$ cat src/rtl/fetch_pkg.sv
// Shared fetch-path types and constants for the IF stage, decode and hazard units.
package fetch_pkg;

    localparam int unsigned INSTR_W = 32;
    localparam int unsigned ADDR_W  = 32;

    localparam logic [INSTR_W-1:0] NOP_INSTR = '0;
    localparam logic [ADDR_W-1:0]  PC_STEP   = 32'd4;

    typedef enum logic [1:0] {
        PC_SEQ,
        PC_HOLD,
        PC_BRANCH,
        PC_JUMP
    } nextPcSel_t;

    function automatic logic [ADDR_W-1:0] word_align(input logic [ADDR_W-1:0] addr);
        return {addr[ADDR_W-1:2], 2'b00};
    endfunction

endpackage

$ cat src/rtl/if_id_register.sv
// IF/ID pipeline register: bubble beats load; with neither asserted the contents hold.
module if_id_register
    import fetch_pkg::*;
#(
    parameter logic [INSTR_W-1:0] BUBBLE_WORD = NOP_INSTR
) (
    input  logic                clock,
    input  logic                reset,
    input  logic                load,
    input  logic                bubble,
    input  logic [INSTR_W-1:0]  instr_in,
    input  logic [ADDR_W-1:0]   pc_plus4_in,
    output logic [INSTR_W-1:0]  instr,
    output logic [ADDR_W-1:0]   pc_plus4,
    output logic                valid
);

    always_ff @(posedge clock or posedge reset) begin
        if (reset) begin
            instr    <= BUBBLE_WORD;
            pc_plus4 <= '0;
            valid    <= 1'b0;
        end else if (bubble) begin
            instr    <= BUBBLE_WORD;
            pc_plus4 <= '0;
            valid    <= 1'b0;
        end else if (load) begin
            instr    <= instr_in;
            pc_plus4 <= pc_plus4_in;
            valid    <= 1'b1;
        end
    end

endmodule

$ cat src/rtl/instruction_fetch_stage.sv
// MIPS IF stage: owns the PC, selects the next PC and feeds the IF/ID register.
module instruction_fetch_stage
    import fetch_pkg::*;
#(
    parameter logic [ADDR_W-1:0]  RESET_PC  = 32'h0000_0000,
    parameter int unsigned        MEM_BYTES = 512,
    parameter logic [INSTR_W-1:0] NOP_INSTR = fetch_pkg::NOP_INSTR
) (
    input  logic                clock,
    input  logic                reset,
    input  logic                stall,
    input  logic                branchTaken,
    input  logic [ADDR_W-1:0]   branchTarget,
    input  logic                jump,
    input  logic [ADDR_W-1:0]   jumpTarget,
    input  logic [INSTR_W-1:0]  instructionIn,
    output logic [ADDR_W-1:0]   instructionAddress,
    output logic [INSTR_W-1:0]  ifIdInstruction,
    output logic [ADDR_W-1:0]   ifIdPcPlus4,
    output logic                ifIdValid,
    output logic                fetchFault
);

    localparam logic [ADDR_W-1:0] LAST_WORD = ADDR_W'(MEM_BYTES - 4);

    logic [ADDR_W-1:0] pc;
    logic [ADDR_W-1:0] pc_plus4;
    logic [ADDR_W-1:0] next_pc;
    logic              out_of_range;
    logic              load;
    logic              bubble;
    nextPcSel_t        sel;

    assign instructionAddress = pc;
    assign pc_plus4           = pc + PC_STEP;
    assign out_of_range       = (pc > LAST_WORD);

    // Branch resolves in EX so it is older than a jump in ID and wins.
    always_comb begin
        sel = PC_SEQ;
        if (branchTaken)
            sel = PC_BRANCH;
        else if (jump)
            sel = PC_JUMP;
        else if (stall)
            sel = PC_HOLD;
    end

    always_comb begin
        next_pc = pc_plus4;
        load    = 1'b0;
        bubble  = 1'b0;
        unique case (sel)
            PC_BRANCH: begin
                next_pc = word_align(branchTarget);
                bubble  = 1'b1;
            end
            PC_JUMP: begin
                next_pc = word_align(jumpTarget);
                bubble  = 1'b1;
            end
            PC_HOLD: next_pc = pc;
            PC_SEQ: begin
                load   = !out_of_range;
                bubble = out_of_range;
            end
            default: next_pc = pc_plus4;
        endcase
    end

    always_ff @(posedge clock or posedge reset) begin
        if (reset) begin
            pc         <= RESET_PC;
            fetchFault <= 1'b0;
        end else begin
            pc <= next_pc;
            if (sel == PC_SEQ && out_of_range)
                fetchFault <= 1'b1;
        end
    end

    if_id_register #(
        .BUBBLE_WORD (NOP_INSTR)
    ) u_if_id (
        .clock       (clock),
        .reset       (reset),
        .load        (load),
        .bubble      (bubble),
        .instr_in    (instructionIn),
        .pc_plus4_in (pc_plus4),
        .instr       (ifIdInstruction),
        .pc_plus4    (ifIdPcPlus4),
        .valid       (ifIdValid)
    );

endmodule

$ cat config.mk
export PLATFORM = asap7
export DESIGN_NAME = instruction_fetch_stage
export DESIGN_NICKNAME = d
export VERILOG_FILES = /design/src/rtl/fetch_pkg.sv /design/src/rtl/if_id_register.sv /design/src/rtl/instruction_fetch_stage.sv
export SDC_FILE = /design/constraint.sdc
export NUM_CORES = 1
export LEC_CHECK = 0
export BUFFER_PORTS_ARGS = -buffer_cell BUFx3_ASAP7_75t_R
export CAP_MARGIN = 5
export CORE_ASPECT_RATIO = 1.4
export CORE_MARGIN = 1
export CORE_UTILIZATION = 56
export CORNER = BC
export DETAILED_ROUTE_END_ITERATION = 8
export GPL_TIMING_DRIVEN = 0
export PLACE_DENSITY_LB_ADDON = 0.05
export REMOVE_ABC_BUFFERS = 1
export SETUP_SLACK_MARGIN = 20.0
export SYNTH_ARGS = -nofsm -noshare
export SYNTH_HDL_FRONTEND = slang
export SYNTH_SLANG_ARGS = --single-unit
$ cat constraint.sdc
# times in ps, capacitances in fF
create_clock -name clock -period 360 [get_ports clock]
set_input_delay 36 -clock clock [delete_from_list [all_inputs] [get_ports clock]]
set_output_delay 36 -clock clock [all_outputs]
set_load 1 [all_outputs]
# Yosys cells after proc, flatten, opt, wreduce, memory -nomap -nowiden
# Index checks and enable logic that the tools add are counted.
[totals]
reg_bits = 98
input_bits = 101
output_inout_bits = 98
elab_cells = 27
[classes]
add_sub_neg = 1
magnitude_cmp = 1
eq_ne = 3
n_mux = 12
reduce_logical = 5
[ops]
columns = ["op", "count"]
rows = [
  ["32-bit 2-to-1 mux", 4],
  ["32-bit one-hot mux with 3 select lines", 1],
  ["32-bit by 3-bit adder with 32-bit output, second input constant", 1],
  ["32-bit by 9-bit > comparator with 1-bit output, second input constant", 1],
  ["2-bit == test, second input constant", 2],
  ["1-bit 2-to-1 mux", 4],
  ["2-bit 2-to-1 mux", 2],
  ["2-bit by 1-bit == test with 1-bit output, second input constant", 1],
  ["2-bit logical NOT", 1],
  ["1-bit one-hot mux with 2 select lines", 1],
  ["2-bit nonzero test", 1],
  ["2-bit OR reduction", 1],
  ["1-bit logical AND", 1],
  ["1-bit logical NOT", 1],
]

# Depth between registers and ports, before layout
# Gate-level depths: netlist of run 1.
[logic_depth]
depth_word = 7
depth_mapped = 7
ltp_nobuf = 5

# Cells and area by module
# A second synthesis of run 1 with hierarchy kept.
[unflattened]
cells_unflattened = 707
area_unflattened_um2 = 91.504
[by_module_without_submodules]
columns = ["mod", "n_inst", "cells_each", "area_each_um2", "seq_area_each_um2"]
rows = [
  ["if_id_register", 1, 347, 47.895, 24.640],
  ["instruction_fetch_stage", 1, 360, 43.609, 11.751],
]

# Least setup slack after synthesis of run 1
# Ideal clock, no wire load.
[synth_timing]
kind = "flip-flop to flip-flop"
from = "reg pc[3] (netlist: instructionAddress[3])"
to = "reg pc[27] (netlist: instructionAddress[27])"
setup_ps = 15.3
t_arrival_ps = 205.6
t_required_ps = 344.7
path_slack_ps = 139.1
stages_incl_launch_ff = 8
path_buffers = 2
period_less_slack_ps = 220.9
cell_sequence = "DFFASRHQNx1 > BUFx6f > OR4x1 > OR4x2 > BUFx6f > OR4x1 > AO21x1 > AOI22x1"
[synth_via]
elab_chain_len = 2
[synth_rtl]
columns = ["element", "line_no", "source"]
rows = [
  ["start: declaration", "instruction_fetch_stage.sv:26", "logic [ADDR_W-1:0] pc;"],
  ["start signal: assignment", "instruction_fetch_stage.sv:76", "pc <= next_pc;"],
  ["32-bit by 3-bit adder with 32-bit output", "instruction_fetch_stage.sv:35", "assign pc_plus4 = pc + PC_STEP;"],
  ["32-bit one-hot mux with 3 select lines", "instruction_fetch_stage.sv:53", "unique case (sel)"],
]
# Every way passes these cells.
# A chain may end at the register's enable or synchronous reset.

# Worst setup path after layout of run 1
[layout_timing]
from = "reg pc[2] (netlist: instructionAddress[2])"
to = "reg pc[31] (netlist: instructionAddress[31])"
# Same word-level chain as after synthesis.

==> results.sh, run 1 <==
export IMPL_worst_pin_slew_ps=157
export IMPL_wl_m3_um=988
export IMPL_cts_sinks=94
export IMPL_initial_core_util=0.571
export IMPL_cp_arrival_ps=302
export IMPL_ys_flop_type="DFFASRHQNx1"
export IMPL_cts_resized=0
export IMPL_grt_overflow=0
export IMPL_firstDrtPassIters=4
export IMPL_critPathKind="reg2reg"
export IMPL_final_nets=948
export IMPL_cellPowerDensity_nw_per_um2=7110
export IMPL_synth_cells=554
export IMPL_grtUsageTotal=0.124
export IMPL_drc=0
export IMPL_yosys_register_bits=94
export IMPL_multi_input_area_um2=31.0
export IMPL_synth_top_area_frac=0.473
export IMPL_drv_slew=0
export IMPL_viasPerCell=6.86
export IMPL_clk_pin_slew_ps=23
export IMPL_ys_async_sr_fraction=1.00
export IMPL_fp_dieW_um=11.8
export IMPL_antenna_left=0
export IMPL_die_area_um2=186
export IMPL_crit_top_cell="OR5x1"
export IMPL_area_delta_synth_final_pct=34.0
export IMPL_final_core_util=0.766
export IMPL_insertedDiodeCount=0
export IMPL_critPathRequiredTime_ps=396
export IMPL_final_hold_viol_count=0
export IMPL_skew_ps=4.10
export IMPL_dr_wl_m4_um=258
export IMPL_cp_start_kind="flop"
export IMPL_yosys_warnings=1
export IMPL_gp_congestion=0.538
export IMPL_detailroute_via_count=6521
export IMPL_yosysUniqueCellTypes=37
export IMPL_drive_gt1_frac=0.371
export IMPL_r2r_start="instructionAddress[2]$_DFFE_PP0N_"
export IMPL_clock_latency_ps=50
export IMPL_num_fill_cells=698
export IMPL_postSynthAreaPerCell_um2=0.136
export IMPL_whs_ps=4.06
export IMPL_placed_cell_area_um2=96.5
export IMPL_design_area_um2=101
export IMPL_avgRoutedWirePerCell_um=2.02
export IMPL_hp_class="in2async"
export IMPL_clock_root_buffer="BUFx4"
export IMPL_netlist_top_cells_count="INVx1, DFFASRHQNx1, AO21x1"
export IMPL_cts_hold_buf=37
export IMPL_synth_seq_area_share=0.473
export IMPL_dieHeight_um=15.7
export IMPL_wl_m2_um=590
export IMPL_fmax_ghz=3.76
export IMPL_netlist_top_cells_area="DFFASRHQNx1, INVx1, AO21x1, AO32x1, BUFx2"
export IMPL_leakage_uw=0.0504
export IMPL_slowest_stage="OR5x1"
export IMPL_cp_cell_sequence="OR5x1 > OR5x1 > OR3x1 > AO21x1 > AOI22x1"
export IMPL_core_um2=132
export IMPL_cts_tree="done"
export IMPL_cts_buffer_depth=2
export IMPL_crit_path_max_incr_delay_ps=67
export IMPL_path_max_fanout=13
export IMPL_yosysTopAreaCell="DFFASRHQNx1"
export IMPL_endpoint_kind="flop"
export IMPL_rsz0062_at_grt="false"
export IMPL_regArea_um2=35.6
export IMPL_cts_buffers=9
export IMPL_max_cap_violations=0
export IMPL_drt_iter0_markers=218
export IMPL_htree_num_levels=3
export IMPL_crit_start="instructionAddress[2]$_DFFE_PP0N_"
export IMPL_cts_setup_buffers=0
export IMPL_first_global_vias=5977
export IMPL_vdd_ir_drop_max_v=0.00258
export IMPL_grt_max_degree=74
export IMPL_setup_viol=0
export IMPL_relSlewSlack=0.510
export IMPL_syn_area_um2=75.4
export IMPL_grt_first_pass_wirelength_mm=2.99
export IMPL_routed_wl_mm=1.92
export IMPL_synth_most_common_cell="INVx1"
export IMPL_ioPinCount=199
export IMPL_fin_crit_ps=266
export IMPL_status="finished clean"
export IMPL_row_count=50
export IMPL_period_share=0.738
export IMPL_hpwl_mm=1.36
export IMPL_port_buffers=190
## per-stage QoR
stage / worst slack, ps / setup TNS (ps) / cells / total power, uW
after detailed placement: 54.6 / 0 / 897 / 501
after global routing: 90.9 / 0 / 951 / 741
final: 94.3 / 0 / 951 / 719
after CTS: 98.7 / 0 / 949 / 718
after global placement: -92.9 / -3274 / 894 / 498
after floorplan: 36.3 / 0 / 604 / 415
## where the power goes
| group | internal [uW] | leakage (uW) | switching [uW] | total, uW |
|---|---|---|---|---|
| sequential | 267 | 0.00987 | 31.4 | 298 |
| clock | 72.1 | 0.00111 | 142 | 214 |
| combinational | 110 | 0.0394 | 97.0 | 207 |
## cells in the final DEF (no fill, tap or decap), drive strengths merged, types with 3 or more instances in the layout
cell type	synthesis	layout
INV	116	121
BUF	46	241
AO21	48	48
AO32	35	35
XNOR2	3	3
OA21	14	14
OAI21	5	5
NAND2	29	29
AND2	16	16
TIEHI	1	94
OR2	8	8
OA211	17	17
OA22	3	3
DFFASRHQN	94	94
NOR2	4	4
TIELO	1	4
OR3	19	19
AOI22	18	18
AOI21	4	4
AO22	3	3
AND3	29	29
OR5	3	3
AND4	7	7
OR4	17	17
## metal layers
layer | track usage | share of wire
M7 | 0 | 0
M6 | 0 | 0
M3 | 0.267 | 0.52
M5 | 0.0326 | 0.043
M2 | 0.261 | 0.31
M4 | 0.0465 | 0.13
## worst max-delay path, delay by kind of cell (launching register included)
family             cells  cell delay [ps]
AOI/OAI and AO/OA      2               32
and+or+nand+nor        3              148
DFF                    1               66
## path summary, 6_finish.rpt
check	endpoint	slack, ps	depth (start not counted)
setup / recovery	instructionAddress[31]$_DFFE_PP0N_	94	5
hold / removal	u_if_id.pc_plus4[23]$_DFFE_PP0P_	4	3
setup reg to reg	instructionAddress[31]$_DFFE_PP0N_	94	5
hold reg to reg	fetchFault$_DFFE_PP0P_	38	1
max in group asynchronous	u_if_id.valid$_DFFE_PP0P_	265	5
min in group clock	u_if_id.instr[30]$_DFFE_PP0P_	6	3
## registers in the layout, summed over array words and instances, names as in the netlist
name	count
u_if_id.instr	32
instructionAddress	30
u_if_id.pc_plus4	30
fetchFault	1
u_if_id.valid	1
## cell type report
cell class | count | share of cell area
flip-flops and latches | 94 | 0.353
multi-input cells | 296 | 0.307
repair buffers | 232 | 0.202
inverters | 116 | 0.0503
tie cells | 98 | 0.0424
well taps | 100 | 0.0289
clock buffers | 9 | 0.00909
clock inverters | 6 | 0.00750
## kinds of logic after synthesis
logic type | count (synthesis) | synth area share
buf+inv | 162 | 0.115
flops | 94 | 0.473
compound gates | 155 | 0.232
other cells | 2 | 0.00116
simple gates | 136 | 0.168
xor+xnor | 5 | 0.0108
Power figures use the tool's default switching activity.
==> run 2, diff against run 1 <==
ABC_AREA = 1   (was not set)
CORE_UTILIZATION = 54   (was 56)
clock period = 270 ps   (was 360 ps; I/O delays follow)
==> run 2 against run 1 <==
  * Die area rose by 15%
  * Count of clock-buffer cells in the layout rose by 1
  * Core utilization fell by 0.52 points
  * Synthesized cell count rose by 14%
  * Power rose by 43%
  * Hold slack got worse by 3.3 ps
  * Critical path type is now in2reg
  * Non-clock buffer count rose by 83
  * Sequential share of layout area fell by 4.9 points
==> results.sh, run 2 <==
export IMPL_status="finished clean"
export IMPL_top_usage_layer="M3"
export IMPL_cp_cell_sequence="BUFx3 > NOR2x2 > BUFx16f > AND2x6 > BUFx16f > BUFx16f > AOI221x1 > BUFx2 > AOI22x1"
export IMPL_cts_buffers=9
export IMPL_synth_simple_area_share=0.243
export IMPL_row_count=54
export IMPL_port_buffers=190
export IMPL_yosysUniqueCellTypes=31
export IMPL_fmax_ghz=4.15
export IMPL_drv_slew=0
export IMPL_final_cell_count_no_fill=1121
export IMPL_final_common_cell="BUFx3"
export IMPL_core_um2=154
export IMPL_synth_most_common_cell="INVx1"
export IMPL_first_global_vias=7057
export IMPL_path_max_fanout=35
export IMPL_globalRoutem2Util=0.224
export IMPL_syn_area_um2=85.2
export IMPL_cp_start_kind="input pin"
export IMPL_critPathKind="in2reg"
export IMPL_final_hold_viol_count=0
export IMPL_crit_path_max_incr_delay_ps=32
export IMPL_avgRoutedWirePerCell_um=1.82
export IMPL_grtUsagem3=0.271
export IMPL_synth_top_area_frac=0.418
export IMPL_drt_iter0_markers=128
export IMPL_routed_wl_mm=2.04
export IMPL_clk_pin_slew_ps=24
export IMPL_ys_flop_type="DFFASRHQNx1"
export IMPL_cpLargestDelayFamily="buffers and inverters"
export IMPL_worst_pin_slew_ps=218
export IMPL_yosys_register_bits=94
export IMPL_hp_class="in2reg"
export IMPL_period_share=0.893
export IMPL_final_cell_mix="BUFx3, INVx1, BUFx2"
export IMPL_yosys_warnings=1
export IMPL_cts_sinks=94
export IMPL_clock_latency_ps=50
export IMPL_htree_num_levels=3
export IMPL_crit_cells=9
export IMPL_final_core_util=0.761
export IMPL_initial_core_util=0.552
export IMPL_place_ws_ps=-95.0
export IMPL_crit_top_cell="BUFx16f"
export IMPL_synth_seq_area_share=0.418
export IMPL_cts_buffer_depth=2
export IMPL_yosysTopAreaCell="DFFASRHQNx1"
export IMPL_area_delta_synth_final_pct=37.8
export IMPL_layout_setup_ws_ps=28.9
export IMPL_ys_async_sr_fraction=1.00
export IMPL_vdd_ir_drop_max_v=0.00480
export IMPL_critPathRequiredTime_ps=303
export IMPL_ioPinCount=199
export IMPL_relSlewSlack=0.320
export IMPL_synth_cells=633
export IMPL_postSynthAreaPerCell_um2=0.135
export IMPL_reg2regPathDepth=4
export IMPL_max_cap_violations=0
export IMPL_place_inst=987
export IMPL_synth_adder_area_share=0
export IMPL_synthXorXnorAreaFrac=0
export IMPL_path_buf_inv=5
export IMPL_cts_tree="done"
export IMPL_cellPowerDensity_nw_per_um2=8730
export IMPL_drc=0
export IMPL_viasPerCell=6.19
export IMPL_slowest_stage="BUFx3"
export IMPL_dieHeight_um=16.9
export IMPL_firstDrtPassIters=3
export IMPL_drive_gt1_frac=0.373
export IMPL_fin_crit_ps=241
export IMPL_netlist_top_cells_area="DFFASRHQNx1, NAND2x1, OAI21x1, INVx1, AOI221x1"
export IMPL_grt_overflow=0
export IMPL_gp_congestion=0.574
export IMPL_rsz0062_at_grt="false"
export IMPL_setup_viol=0
export IMPL_synth_comb_area_leader="simple AND/OR/NAND/NOR gates"
export IMPL_grtUsageTotal=0.119
export IMPL_fp_dieW_um=12.6
export IMPL_cp_arrival_ps=275
export IMPL_synth_compound_area_frac=0.212
export IMPL_insertedDiodeCount=0
export IMPL_die_area_um2=213
export IMPL_skew_ps=4.53
export IMPL_holdPathStages=4
export IMPL_grt_m4_usage=0.0412
export IMPL_top_register="u_if_id.instr"
export IMPL_endpoint_kind="flop"
export IMPL_hpwl_mm=1.51
export IMPL_leakage_uw=0.0582
export IMPL_grt_max_degree=43
export IMPL_detailroute_via_count=6936
export IMPL_clock_root_buffer="BUFx4"
export IMPL_netlist_top_cells_count="INVx1, DFFASRHQNx1, NAND2x1"
export IMPL_antenna_left=0
export IMPL_final_nets=1110
export IMPL_grt_first_pass_wirelength_mm=3.32
export IMPL_largest_register_ffs=32
export IMPL_p_total_uw=1030
run 2: worst paths after layout:
path,from,end,slack [ps]
max in group asynchronous,reset,instructionAddress[4]$_DFFE_PP0N_,168
min in group asynchronous,reset,u_if_id.pc_plus4[17]$_DFFE_PP0P_,10
worst min-delay path,branchTarget[20],instructionAddress[20]$_DFFE_PP0N_,0.8
worst min register to register,u_if_id.valid$_DFFE_PP0P_,u_if_id.valid$_DFFE_PP0P_,39
worst max register to register,instructionAddress[25]$_DFFE_PP0N_,u_if_id.instr[6]$_DFFE_PP0P_,43
worst max-delay path,branchTaken,instructionAddress[9]$_DFFE_PP0N_,29
run 2: area by class of cell:
cell class	count	area (um^2)
timing repair buffer	315	27.2
clock buffer	10	1.15
tie	98	4.29
clock inverter	5	0.700
fill	814	36.9
sequential	94	35.6
tap	108	3.15
multi-input combinational	350	38.9
inverter	141	6.37
run 2: metrics by stage:
| stage | cell area [um^2] | TNS (ps) | hold WS (ps) |
|---|---|---|---|
| floorplan | 85.0 | -5498 | 26.3 |
| global placement | 105 | -14884 | 38.3 |
| detailed placement | 107 | -3458 | 38.7 |
| CTS | 117 | 0 | 0.302 |
| global route | 117 | 0 | 0.177 |
| finish | 117 | 0 | 0.756 |
run 2: layer usage:
| metal | up-vias | routed length [um] | share of wire |
|---|---|---|---|
| M5 | 0 | 114 | 0.056 |
| M6 | 0 | 0 | 0 |
| M1 | 2638 | - | - |
| M4 | 127 | 178 | 0.087 |
| M7 | - | 0 | 0 |
| M3 | 403 | 1100 | 0.54 |
| M2 | 3768 | 648 | 0.32 |
run 2: cell families after synthesis:
family / count (synthesis)
buffers and inverters: 187
AO/OA/AOI/OAI: 135
other: 2
AND/OR/NAND/NOR: 215
flip-flops: 94
run 2: worst register-to-register path, stage by stage, from the launching register on:
cell and delay (ps):
DFFASRHQNx1 63, AND4x2 35, AND4x2 36, NAND3x2 47
OAI21x1 32
run 2: what timing repair did:
| item | CTS | global route |
|---|---|---|
| pin swaps | 1 | 0 |
| endpoints found under the setup margin | 49 | 3 |
| setup buffers | 1 | 0 |
| hold buffers | 116 | 2 |
| resized for setup | 2 | 2 |
| endpoints found under the hold margin | 79 | 2 |
run 2: power by group:
part / internal [uW] / total [uW] / switching (uW)
Clock: 120 / 313 / 194
Sequential: 353 / 397 / 43.9
Combinational: 155 / 315 / 160
Total: 628 / 1030 / 397
==> run 3, diff against run 2 <==
CORE_UTILIZATION = 58   (was 54)
clock period = 300 ps   (was 270 ps; I/O delays follow)
==> run 3 against run 2 <==
  * Largest cell class unchanged
  * Critical path depth fell by 3
  * Core utilization grew 5.2 points
  * Setup slack better by 6.8 ps
  * Combinational power shrank 11%
  * Hold slack improved by 1.1 ps
  * Wire length decreased by 1.1%
  * Die area decreased by 6.0%
  * Sequential share of layout area increased by 0.25 points
  * Highest routed layer unchanged
  * Non-clock buffer count down 11
  * Clock power fell by 6%
==> results.sh, run 3 (synthesis results as in run 2) <==
export IMPL_status="finished clean"
export IMPL_drv_slew=0
export IMPL_insertedDiodeCount=0
export IMPL_largest_register_ffs=32
export IMPL_row_count=52
export IMPL_avgRoutedWirePerCell_um=1.82
export IMPL_cell_internal_pwr_uw=576
export IMPL_final_cell_mix="BUFx3, INVx1, BUFx2"
export IMPL_htree_num_levels=3
export IMPL_cts_tree="done"
export IMPL_worst_pin_slew_ps=226
export IMPL_core_um2=143
export IMPL_cp_arrival_ps=309
export IMPL_cts_buffers=9
export IMPL_area_delta_synth_final_pct=36.7
export IMPL_final_nets=1099
export IMPL_clock_power_share=0.316
export IMPL_cellPowerDensity_nw_per_um2=8010
export IMPL_routed_wl_mm=2.02
export IMPL_grt_max_degree=39
export IMPL_period_share=0.881
export IMPL_grt_overflow=0
export IMPL_num_fill_cells=665
export IMPL_fmax_ghz=3.78
export IMPL_grtUsageTotal=0.124
export IMPL_slowest_stage="AND2x2"
export IMPL_port_buffers=190
export IMPL_gp_congestion=0.550
export IMPL_drt_iter0_markers=135
export IMPL_path_max_fanout=35
export IMPL_netSwitchingPower_uw=356
export IMPL_clock_latency_ps=50
export IMPL_viasPerCell=6.20
export IMPL_critPathKind="in2reg"
export IMPL_drive_gt1_frac=0.366
export IMPL_ioPinCount=199
export IMPL_drc=0
export IMPL_dieHeight_um=16.3
export IMPL_die_area_um2=200
export IMPL_final_setup_tns_ps=0
export IMPL_hpwl_mm=1.48
export IMPL_leakage_uw=0.0576
export IMPL_swShare=0.382
export IMPL_detailroute_via_count=6865
export IMPL_fin_crit_ps=264
export IMPL_relSlewSlack=0.293
export IMPL_vdd_ir_drop_max_v=0.00395
export IMPL_critPathRequiredTime_ps=345
export IMPL_rsz0062_at_grt="false"
export IMPL_skew_ps=4.30
export IMPL_initial_core_util=0.595
export IMPL_fp_dieW_um=12.2
export IMPL_final_common_cell="BUFx3"
export IMPL_whs_ps=1.88
export IMPL_power_share_combinational=0.300
export IMPL_grt_first_pass_wirelength_mm=3.23
export IMPL_final_hold_viol_count=0
export IMPL_clk_pin_slew_ps=22
export IMPL_crit_path_max_incr_delay_ps=62
export IMPL_first_global_vias=6887
export IMPL_top_register="u_if_id.instr"
export IMPL_endpoint_kind="flop"
export IMPL_cp_start_kind="input pin"
export IMPL_seqPwrFrac=0.384
export IMPL_clock_root_buffer="BUFx4"
export IMPL_max_cap_violations=0
export IMPL_cp_cell_sequence="BUFx3 > NOR2x2 > AND2x2 > BUFx16f > AO221x1 > OA21x2"
export IMPL_final_core_util=0.813
export IMPL_cts_sinks=94
export IMPL_firstDrtPassIters=4
export IMPL_cts_buffer_depth=2
export IMPL_p_total_uw=932
export IMPL_hp_class="in2reg"
export IMPL_antenna_left=0
export IMPL_setup_viol=0
export IMPL_cts_setup_buffers=0
==> run 3: changes by cell type in the layout (fill, tap and decap cells not counted), sizes merged <==
cell  change
BUF      -10
==> run 3: timing repair <==
item	CTS	global route
endpoints found under the hold margin	77	4
setup endpoints to repair	0	13
hold buffers	104	4
resized for setup	0	1
==> run 3: per-stage QoR <==
step / cells / instance area (um^2) / setup WS, ps
2_1_floorplan: 683 / 85.0 / -74.3
3_3_place_gp: 977 / 105 / -210
3_5_place_dp: 983 / 107 / -26.6
4_1_cts: 1103 / 116 / 24.6
5_1_grt: 1107 / 116 / 38.6
6_report: 1107 / 116 / 35.7
==> run 3: layout make-up <==
type	instances	area, um^2	share of cell area
sequential	94	35.6	0.306
tap	104	3.03	0.0260
clock inverter	5	0.671	0.00576
clock buffer	11	1.33	0.0114
timing repair buffer	304	26.3	0.226
tie	98	4.29	0.0368
multi-input combinational	350	38.8	0.334
inverter	141	6.36	0.0546
==> run 3: final timing paths <==
path / from / endpoint / slack, ps / cells past startpoint
max: branchTaken / instructionAddress[11]$_DFFE_PP0N_ / 36 / 6
min: instructionIn[27] / u_if_id.instr[27]$_DFFE_PP0P_ / 2 / 4
max reg2reg: instructionAddress[25]$_DFFE_PP0N_ / u_if_id.instr[4]$_DFFE_PP0P_ / 74 / 4
min reg2reg: u_if_id.valid$_DFFE_PP0P_ / u_if_id.valid$_DFFE_PP0P_ / 39 / 1
max in group asynchronous: reset / u_if_id.pc_plus4[7]$_DFFE_PP0P_ / 207 / 5
min in group asynchronous: reset / u_if_id.instr[19]$_DFFE_PP0P_ / 4 / 3
==> run 3: power by group through the flow <==
| stage | combinational, uW | clock, uW | sequential [uW] |
|---|---|---|---|
| 6_report | 280 | 295 | 358 |
| 5_1_grt | 292 | 308 | 359 |
| 4_1_cts | 277 | 296 | 357 |
| 3_5_place_dp | 242 | 0 | 367 |
| 3_3_place_gp | 236 | 0 | 367 |
| 2_1_floorplan | 146 | 0 | 363 |
==> run 3: worst max-delay path, delay by kind of cell <==
family,cells,cell delay (ps)
and+or+nand+nor,2,115
AOI/OAI and AO/OA,2,54
buffers and inverters,2,69
==> run 3: routing by layer <==
metal,global-route usage,vias up,wire [um],part of all wire
M1,-,2618,-,-
M5,0.0480,0,117,0.058
M6,0,0,0,0
M2,0.237,3700,627,0.31
M7,0,-,0,0
M4,0.0446,109,195,0.097
M3,0.275,438,1080,0.53
